## src/rtl/riscv_mem_pkg.sv

```systemverilog
`default_nettype none
// +----------------------------------------------------------------------+
// | riscv_mem_pkg                                                        |
// | Request codes, arbiter state encoding and byte-enable constants.     |
// | Revision: 1.0                                                        |
// +----------------------------------------------------------------------+
package riscv_mem_pkg;

  localparam logic [2:0] LW      = 3'b001;
  localparam logic [2:0] LB      = 3'b111;
  localparam logic [2:0] SW      = 3'b010;
  localparam logic [2:0] SB      = 3'b100;
  localparam logic [2:0] LOADNOC = 3'b011;

  localparam logic [2:0] IDLE   = 3'd0;
  localparam logic [2:0] BUSY_P = 3'd1;
  localparam logic [2:0] BUSY_N = 3'd2;
  localparam logic [2:0] DONE_P = 3'd3;
  localparam logic [2:0] DONE_N = 3'd4;

  localparam logic [3:0] BE_WORD = 4'b1111;

  function automatic logic flag_legal(input logic [2:0] flag);
    return (flag == LW) || (flag == LB) || (flag == SW) ||
           (flag == SB) || (flag == LOADNOC);
  endfunction

  // loadnoc pushes a word out through the MMR space, so it is a write
  function automatic logic flag_is_write(input logic [2:0] flag);
    return (flag == SW) || (flag == SB) || (flag == LOADNOC);
  endfunction

endpackage
`default_nettype wire

```

## src/rtl/mem_byte_lane.sv

```systemverilog
`default_nettype none
// +----------------------------------------------------------------------+
// | mem_byte_lane                                                        |
// | Byte-enable generation, store replication and load sign extension.   |
// | Revision: 1.0                                                        |
// +----------------------------------------------------------------------+
module mem_byte_lane
  import riscv_mem_pkg::*;
(
  input  logic [2:0]  flag,
  input  logic [1:0]  lane,
  input  logic [31:0] wdata,
  input  logic [31:0] rdata,
  output logic [3:0]  be,
  output logic [31:0] wdata_fmt,
  output logic [31:0] rdata_fmt
);

  logic [7:0] w_rbyte;

  always_comb begin
    case (lane)
      2'd0:    w_rbyte = rdata[7:0];
      2'd1:    w_rbyte = rdata[15:8];
      2'd2:    w_rbyte = rdata[23:16];
      default: w_rbyte = rdata[31:24];
    endcase
  end

  always_comb begin
    be        = BE_WORD;
    wdata_fmt = wdata;
    rdata_fmt = rdata;
    if ((flag == LB) || (flag == SB)) be = 4'b0001 << lane;
    if (flag == SB) wdata_fmt = {4{wdata[7:0]}};
    if (flag == LB) rdata_fmt = {{24{w_rbyte[7]}}, w_rbyte};
  end

endmodule
`default_nettype wire

```

## src/rtl/ex_mem_arbiter.sv

```systemverilog
`default_nettype none
// +----------------------------------------------------------------------+
// | ex_mem_arbiter                                                       |
// | Arbitrates pipeline and NoC access to the single-port data memory.   |
// | Revision: 1.0                                                        |
// +----------------------------------------------------------------------+
module ex_mem_arbiter
  import riscv_mem_pkg::*;
#(
  parameter int ADDR_W     = 32,
  parameter int DATA_W     = 32,
  parameter int STARVE_LIM = 4,
  parameter int TIMEOUT    = 16
) (
  input  logic              clk,
  input  logic              reset,
  input  logic              p_valid,
  input  logic [2:0]        p_flag,
  input  logic [ADDR_W-1:0] p_addr,
  input  logic [DATA_W-1:0] p_wdata,
  output logic              p_stall,
  output logic [DATA_W-1:0] p_rdata,
  input  logic              n_req,
  input  logic              n_we,
  input  logic [ADDR_W-1:0] n_addr,
  input  logic [DATA_W-1:0] n_wdata,
  output logic              n_ack,
  output logic [DATA_W-1:0] n_rdata,
  output logic              m_req,
  output logic              m_we,
  output logic [3:0]        m_be,
  output logic [ADDR_W-1:0] m_addr,
  output logic [DATA_W-1:0] m_wdata,
  input  logic              m_ready,
  input  logic [DATA_W-1:0] m_rdata,
  output logic              err
);

  localparam int C_SV_W = $clog2(STARVE_LIM + 1);
  localparam int C_TO_W = $clog2(TIMEOUT + 1);

  logic [2:0]        r_state;
  logic [2:0]        r_flag;
  logic              r_we;
  logic [3:0]        r_be;
  logic [ADDR_W-1:0] r_addr;
  logic [DATA_W-1:0] r_wdata;
  logic [DATA_W-1:0] r_p_rdata;
  logic [DATA_W-1:0] r_n_rdata;
  logic [C_SV_W-1:0] r_starve_cnt;
  logic [C_TO_W-1:0] r_tmo_cnt;
  logic              r_err;

  logic              w_idle;
  logic              w_busy;
  logic              w_p_legal;
  logic              w_p_req;
  logic              w_starved;
  logic              w_grant_p;
  logic              w_grant_n;
  logic              w_timeout;
  logic              w_p_done;
  logic [2:0]        w_bl_flag;
  logic [1:0]        w_bl_lane;
  logic [3:0]        w_bl_be;
  logic [DATA_W-1:0] w_bl_wdata;
  logic [DATA_W-1:0] w_bl_rdata;

  assign w_idle    = (r_state == IDLE);
  assign w_busy    = (r_state == BUSY_P) || (r_state == BUSY_N);
  assign w_p_legal = flag_legal(p_flag);
  assign w_p_req   = p_valid && w_p_legal;
  assign w_starved = (r_starve_cnt == C_SV_W'(STARVE_LIM));
  assign w_grant_n = w_idle && n_req && (!w_p_req || w_starved);
  assign w_grant_p = w_idle && w_p_req && !w_grant_n;
  // m_ready on the last allowed cycle still completes the access normally
  assign w_timeout = w_busy && !m_ready && (r_tmo_cnt == C_TO_W'(TIMEOUT - 1));

  // Illegal codes never touch memory, so they must not freeze the pipeline
  assign w_p_done  = (r_state == DONE_P) || !w_p_legal;
  assign p_stall   = p_valid && !w_p_done;

  // The lane formatter sees the live request while idle and the latched one while busy
  assign w_bl_flag = w_idle ? p_flag      : r_flag;
  assign w_bl_lane = w_idle ? p_addr[1:0] : r_addr[1:0];

  mem_byte_lane u_byte_lane (
    .flag      (w_bl_flag),
    .lane      (w_bl_lane),
    .wdata     (p_wdata),
    .rdata     (m_rdata),
    .be        (w_bl_be),
    .wdata_fmt (w_bl_wdata),
    .rdata_fmt (w_bl_rdata)
  );

  always_ff @(posedge clk or negedge reset) begin
    if (!reset) begin
      r_state   <= IDLE;
      r_flag    <= 3'b000;
      r_we      <= 1'b0;
      r_be      <= 4'b0000;
      r_addr    <= '0;
      r_wdata   <= '0;
      r_p_rdata <= '0;
      r_n_rdata <= '0;
      r_tmo_cnt <= '0;
      r_err     <= 1'b0;
    end else begin
      case (r_state)
        IDLE: begin
          r_tmo_cnt <= '0;
          if (w_grant_n) begin
            r_state <= BUSY_N;
            r_flag  <= LW;
            r_we    <= n_we;
            r_be    <= BE_WORD;
            r_addr  <= n_addr;
            r_wdata <= n_wdata;
          end else if (w_grant_p) begin
            r_state <= BUSY_P;
            r_flag  <= p_flag;
            r_we    <= flag_is_write(p_flag);
            r_be    <= w_bl_be;
            r_addr  <= p_addr;
            r_wdata <= w_bl_wdata;
          end
        end
        BUSY_P, BUSY_N: begin
          r_tmo_cnt <= r_tmo_cnt + 1'b1;
          if (m_ready || w_timeout) begin
            if (r_state == BUSY_P) begin
              r_state   <= DONE_P;
              r_p_rdata <= m_ready ? w_bl_rdata : '0;
            end else begin
              r_state   <= DONE_N;
              r_n_rdata <= m_ready ? m_rdata : '0;
            end
            if (!m_ready) r_err <= 1'b1;
          end
        end
        default: r_state <= IDLE;
      endcase
    end
  end

  always_ff @(posedge clk or negedge reset) begin
    if (!reset) begin
      r_starve_cnt <= '0;
    end else if (!n_req || w_grant_n) begin
      r_starve_cnt <= '0;
    end else if (w_grant_p) begin
      r_starve_cnt <= r_starve_cnt + 1'b1;
    end
  end

  assign m_req   = w_busy;
  assign m_we    = r_we;
  assign m_be    = r_be;
  assign m_addr  = {r_addr[ADDR_W-1:2], 2'b00};
  assign m_wdata = r_wdata;
  assign p_rdata = r_p_rdata;
  assign n_ack   = (r_state == DONE_N);
  assign n_rdata = r_n_rdata;
  assign err     = r_err;

endmodule
`default_nettype wire

```

## config.mk

```make
export PLATFORM = ihp-sg13g2
export DESIGN_NAME = ex_mem_arbiter
export DESIGN_NICKNAME = d
export VERILOG_FILES = /design/src/rtl/riscv_mem_pkg.sv /design/src/rtl/mem_byte_lane.sv /design/src/rtl/ex_mem_arbiter.sv
export SDC_FILE = /design/constraint.sdc
export NUM_CORES = 1
export LEC_CHECK = 0
export ABC_AREA = 1
export BUFFER_PORTS_ARGS = -buffer_cell sg13g2_buf_2
export CAP_MARGIN = 20
export CORE_AREA = 20 20 228 211
export CTS_BUF_LIST = sg13g2_buf_4 sg13g2_buf_8
export CTS_CLUSTER_DIAMETER = 40
export DETAILED_ROUTE_END_ITERATION = 16
export DIE_AREA = 0 0 248 231
export GPL_ROUTABILITY_DRIVEN = 0
export PLACE_DENSITY = 0.71
export SYNTH_ARGS = -nofsm -noshare
export SYNTH_HDL_FRONTEND = slang
export SYNTH_SLANG_ARGS = --single-unit
```

## constraint.sdc

```tcl
create_clock -name clk -period 3.3 [get_ports clk]
set_clock_uncertainty 0.2 [all_clocks]
set_input_delay 0.33 -clock clk [delete_from_list [all_inputs] [get_ports clk]]
set_output_delay 0.33 -clock clk [all_outputs]
set_load 0.05 [all_outputs]
```

==> results of run 1 <==
[per-stage QoR]
stage	instances	hold WS, ns	cell area [µm²]	total power [mW]	util, %
after floorplan	1139	0.06925	15400	6.680	-
after global placement	1456	0.07446	17910	7.690	46.52
after detailed placement	1456	0.07516	17910	7.748	46.52
after CTS	1517	0.0005280	19130	9.452	49.69
after global routing	1517	0.001786	19130	9.898	49.69
final	1517	0.02457	19130	9.391	49.69
[cells in the mapped netlist]
| cell | n |
|---|---|
| nor2_1 | 233 |
| nand2_1 | 363 |
| nand2_2 | 13 |
| inv_2 | 2 |
| buf_8 | 11 |
| a22oi_1 | 1 |
| xor2_1 | 2 |
| tielo | 1 |
| nand2b_1 | 62 |
| nand3_1 | 24 |
| nor2_2 | 7 |
| o21ai_1 | 43 |
| a21oi_1 | 20 |
| nor2b_1 | 35 |
| buf_4 | 5 |
| nor3_1 | 8 |
| and3_1 | 1 |
| buf_2 | 10 |
| inv_1 | 39 |
| buf_16 | 3 |
| nor3_2 | 1 |
| buf_1 | 63 |
| dfrbpq_1 | 148 |
| and2_1 | 1 |
| nor2b_2 | 41 |
| a21o_1 | 1 |
[area by class of cell]
class / count / area [µm²]
Fill cell: 2341 / 19370
Sequential cell: 148 / 7250
Multi-Input combinational cell: 856 / 6897
Timing Repair Buffer: 409 / 3520
Clock buffer: 49 / 1156
Inverter: 41 / 226.8
Clock inverter: 12 / 65.32
Tie cell: 2 / 14.52
[critical path, stage by stage, from the launching register on]
cell      delay [ns]
dfrbpq_1        0.24
inv_2           0.10
nand2_2         0.06
buf_1           0.16
nand2_1         0.08
nand2_1         0.07
nand2_1         0.09
nor2_2          0.15
buf_1           0.17
buf_1           0.16
buf_1           0.19
nor2b_1         0.06
nor2_1          0.06
nand2_1         0.06
nand2_1         0.05
nand2_1         0.04
[cells by family (layout without fill, tap and decap cells)]
family                 count (synthesis)  after routing  share of synthesized area (%)
AND/OR/NAND/NOR                      789            789                          40.74
flip-flops                           148            148                          47.09
buffers and inverters                133            511                          8.072
AO/OA/AOI/OAI                         65             65                          3.865
XOR/XNOR                               2              2                         0.1885
other                                  1              2                        0.04714
[registers in the layout, summed over array words and instances (netlist names)]
register and cells:
err 1, m_be 4, m_wdata 32, m_we 1, n_rdata 32, p_rdata 32, r_addr 32, r_flag 3
r_starve_cnt 3, r_state 3, r_tmo_cnt 5
[worst paths after layout]
kind                       startpoint     endpoint  slack [ns]
setup / recovery           r_state[1]  m_wdata[31]        1.23
hold / removal             m_rdata[3]   n_rdata[3]        0.02
setup reg to reg           r_state[1]  m_wdata[31]        1.23
hold reg to reg                   err          err        0.08
max in group asynchronous       reset  p_rdata[25]        1.98
min in group asynchronous       reset  m_wdata[17]        0.09
[power by group through the flow]
stage          Clock (mW)  Sequential [mW]  Combinational [mW]
5_1_grt              1.79             3.95                4.15
3_5_place_dp            0             3.90                3.85
3_3_place_gp            0             3.90                3.79
4_1_cts              1.71             3.89                3.85
2_1_floorplan           0             4.76                1.92
6_report             1.69             3.88                3.82
[placed cells by master (no fill, tap or decap), drive strengths merged]
master / n
a21o: 1
and2: 1
a21oi: 20
nand3: 24
nor3: 9
nand2b: 62
o21ai: 43
nor2: 240
inv: 53
tielo: 2
xor2: 2
buf: 458
and3: 1
a22oi: 1
nor2b: 76
dfrbpq: 148
nand2: 376
[metal layers]
metal | global-route usage, % | vias to the layer above | part of all wire (%)
Metal2 | 23.64 | 3719 | 55
Metal4 | 0.03763 | 0 | 2.0
Metal1 | - | 4309 | -
Metal3 | 14.48 | 134 | 43
Metal5 | 0 | - | 0
==> flow_summary.ini, run 1 <==
[logic_synthesis]
syn_inst = 1138
yosys.area.top_type = dfrbpq_1
yosys_register_bits = 148
yosysSeqAreaShare_pct = 47.09
synth.top_cell.area_share_pct = 47.09
synth.distinct_cells = 26
synth_area_leaders = dfrbpq_1 (47%), nand2_1 (17%), nor2_1 (11%), nand2b_1 (3.7%), nor2b_2 (3.4%)
syn_area_per_cell_um2 = 13.53
synth_warnings = 1
syn_area_um2 = 15400

[setup_path]
cp.required_ns = 3.28
reg2regPathDepth = 15
crit_fanout = 8
path_class = flop to flop
crit_arrival_ns = 2.05
startpoint_type = flop
cp-end-kind = flop

[timing]
min_period_ns = 2.067
slew_viol_final = 0
tns_ns = 0
maxSlewHeadroom_pct = 83.07
clock.fmax_ghz = 0.4838
drv_fanout = 1
worstMarginPinSlew_ns = 0.4245
setup_viol = 0
setup_slack_ns = 1.233
rsz0062_at_grt = false
post-route-period-util_pct = 62.64
hold_viol = 0

[clocking]
path_clk_slew_ns = 0.03
cts_tree = done
ctsHoldBuffers = 0
cts_resized = 0
numCtsBuffers = 49
cts_sinks = 148
cts_setup_buffers = 0
cts_buffer_depth = 3
root_buffer = buf_8
insertion_delay_ns = 0.30
htree_levels = 5

[routing]
wl_metal3_um = 17530
viasPerCell = 5.380
metal4_length_um = 827
via_count = 8162
drt-pass1-iter-count = 4
drt_iter0_drc = 413
avgRoutedWirePerCell_um = 26.65
drcViolationCount = 0
final_antenna_net_count = 0
routed_wl_um = 40430
wl_metal2_um = 22070

[power]
power_frac_clock_pct = 18.0
intPower_mw = 5.887
power_frac_comb_pct = 40.7
vdd_drop_max_mv = 13.49
power.leakage_nw = 1312
swShare_pct = 37.31
p_switching_mw = 3.503
power_frac_seq_pct = 41.4
powerDensity_nw_per_um2 = 490.9

[grt]
first_global_vias = 8500
grt_usage_pct = 9.303
antenna_found_initial = 0
grt_max_degree = 17
gr-total-overflow = 0
grt_pass1_wl_um = 60930

[floorplan]
dieWidth_um = 248
tap_cells = 0
die-area_um2 = 57290
start_util_pct = 40.00
die_h_um = 231
core_area_um2 = 38500
num_rows = 49
ios = 306

[worst_hold_path]
min_path_type = primary input to flop
holdPathStages = 3

[cells_and_area]
antenna_cells = 0
final_nets = 1676
area_growth_syn_to_layout_pct = 24.24
drive_above_1_share_pct = 27.49

[placement]
port_buffers = 303
dpl.hpwl_um = 33440
post-place-ws_ns = 1.163

[status]
violations = fanout limit
status = finished, violations left

[job]
maxCapViolations = 0
(Power assumes the default switching activity.)
==> run 2, diff against run 1 <==
Settings changed: PLACE_DENSITY 0.71 to 0.73.
Clock period 3.3 ns to 1.8 ns, I/O delays scaled along.
==> flow_summary.ini, run 2 (synthesized netlist as in run 1, its figures left out) <==
[power]
vdd_drop_max_mv = 24.57
powerDensity_nw_per_um2 = 807.5
power.leakage_nw = 1207

[grt]
grt_usage_pct = 10.72
grt_pass1_wl_um = 69830
grt_max_degree = 17
first_global_vias = 9444
gr-total-overflow = 0
antenna_found_initial = 0

[timing]
tns_ns = 0
hold_viol = 0
maxSlewHeadroom_pct = 87.59
slew_viol_final = 0
drv_fanout = 1
fin_hold_ws_ns = 0.02357
setup_viol = 0
post-route-period-util_pct = 97.91
min_period_ns = 1.762
clock.fmax_ghz = 0.5674
worstMarginPinSlew_ns = 0.3111

[clocking]
cts_buffer_depth = 3
path_clk_slew_ns = 0.03
root_buffer = buf_8
insertion_delay_ns = 0.31
cts_tree = done
numCtsBuffers = 49
htree_levels = 5
cts_sinks = 148

[floorplan]
num_rows = 49
tap_cells = 0
die-area_um2 = 57290
start_util_pct = 40.00
die_h_um = 231
core_area_um2 = 38500
dieWidth_um = 248
ios = 306

[cells_and_area]
final_common_cell = nand2_1
regArea_um2 = 7252
fin_area_um2 = 22100
antenna_cells = 0
drive_above_1_share_pct = 27.30
nFillCells = 2069
mostFrequentLayoutCells = nand2_1 (359), buf_2 (335), nor2_1 (233), dlygate4sd3_1 (156), dfrbpq_1 (147)
area_growth_syn_to_layout_pct = 43.53
multi_input_area_um2 = 6911
final_nets = 1862

[routing]
viasPerCell = 5.538
via_count = 9432
drcViolationCount = 0
routed_wl_um = 47490
drt_iter0_drc = 557
avgRoutedWirePerCell_um = 27.89
final_antenna_net_count = 0
drt-pass1-iter-count = 4

[setup_path]
reg2regPathDepth = 11
crit_fanout = 8
crit_cells = 13
critical-path-slowest-cell = dlygate4sd3_1
startpoint_type = primary input
crit_arrival_ns = 1.75
crit_buf_inv = 5
cp.required_ns = 1.78
cp-end-kind = flop
critical-path-top-delay-family = buffers and inverters
path_class = primary input to flop
crit_chain = dlygate4sd3_1 -> buf_2 -> xor2_1 -> nand2_1 -> nand2_1 -> nand3_1 -> nand3_1 -> buf_1 -> buf_4 -> buf_2 -> nand2b_1 -> nand2_1 -> nand2_1
crit_top_cell = nand2_1
slowest_delay_ns = 0.36

[status]
status = finished, violations left
violations = fanout limit

[job]
maxCapViolations = 0

[worst_hold_path]
holdPathStages = 6
min_path_type = primary input to flop

[placement]
dpl.hpwl_um = 33980
place_area_um2 = 18270
port_buffers = 303
[run 2: changes by cell type in the layout (fill, tap and decap cells not counted), moves of 5 or more]
cell           before  now
buf_4               0    7
dlygate4sd3_1       0  156
buf_2             304  335
buf_8              49   54
buf_1             105   92
[run 2: through the flow]
step           power, mW  util (%)  std cells  setup WS, ns
6_report           17.85     57.41       1703       0.03766
4_1_cts            17.75     57.24       1699       0.02970
2_1_floorplan      12.25         -       1139        0.2560
3_3_place_gp       14.27     47.41       1480        0.1164
3_5_place_dp       14.39     47.45       1482       0.09967
5_1_grt            18.68     57.41       1703      -0.05026
[run 2: path summary, 6_finish.rpt]
kind                               endpoint  slack (ns)        start
worst max register to register   p_rdata[4]        0.12   r_state[1]
max in group asynchronous        p_rdata[0]        0.87        reset
worst max-delay path             r_addr[10]        0.04    p_flag[2]
worst min register to register   n_rdata[6]        0.08   n_rdata[6]
worst min-delay path            m_wdata[12]        0.02  p_wdata[12]
min in group asynchronous       m_wdata[16]        0.16        reset
[run 2: per-layer routing]
metal	routed length, µm	GRT usage (%)	part of all wire [%]	up-vias
Metal2	24590	27.30	52	4346
Metal1	-	-	-	4682
Metal4	3423	1.114	7.2	0
Metal5	0	0	0	-
Metal3	19480	15.81	41	404
[run 2: area by class of cell]
| cell class | count | area share (%) |
|---|---|---|
| multi-input cells | 856 | 31.27 |
| tie cells | 2 | 0.06568 |
| repair buffers | 595 | 29.29 |
| clock buffers | 49 | 5.230 |
| clock inverters | 12 | 0.2956 |
| flip-flops and latches | 148 | 32.82 |
| inverters | 41 | 1.026 |
[run 2: tightest hold or removal path, delay by kind of cell]
family / cells / cell delay, ns
AND/OR/NAND/NOR: 5 / 0.24
buffers and inverters: 1 / 0.05
[run 2: report_power, final]
group | switching, mW | total [mW] | internal [mW]
combinational | 5.02 | 7.58 | 2.57
clock | 1.11 | 3.12 | 2.01
sequential | 0.567 | 7.14 | 6.58
total | 6.69 | 17.8 | 11.2
[run 2: repair_timing]
action | CTS | global route
hold buffers | 156 | 0
setup buffers | 0 | 4
endpoints found under the hold margin | 111 | 0
resized for setup | 0 | 15
setup endpoints to repair | 0 | 85
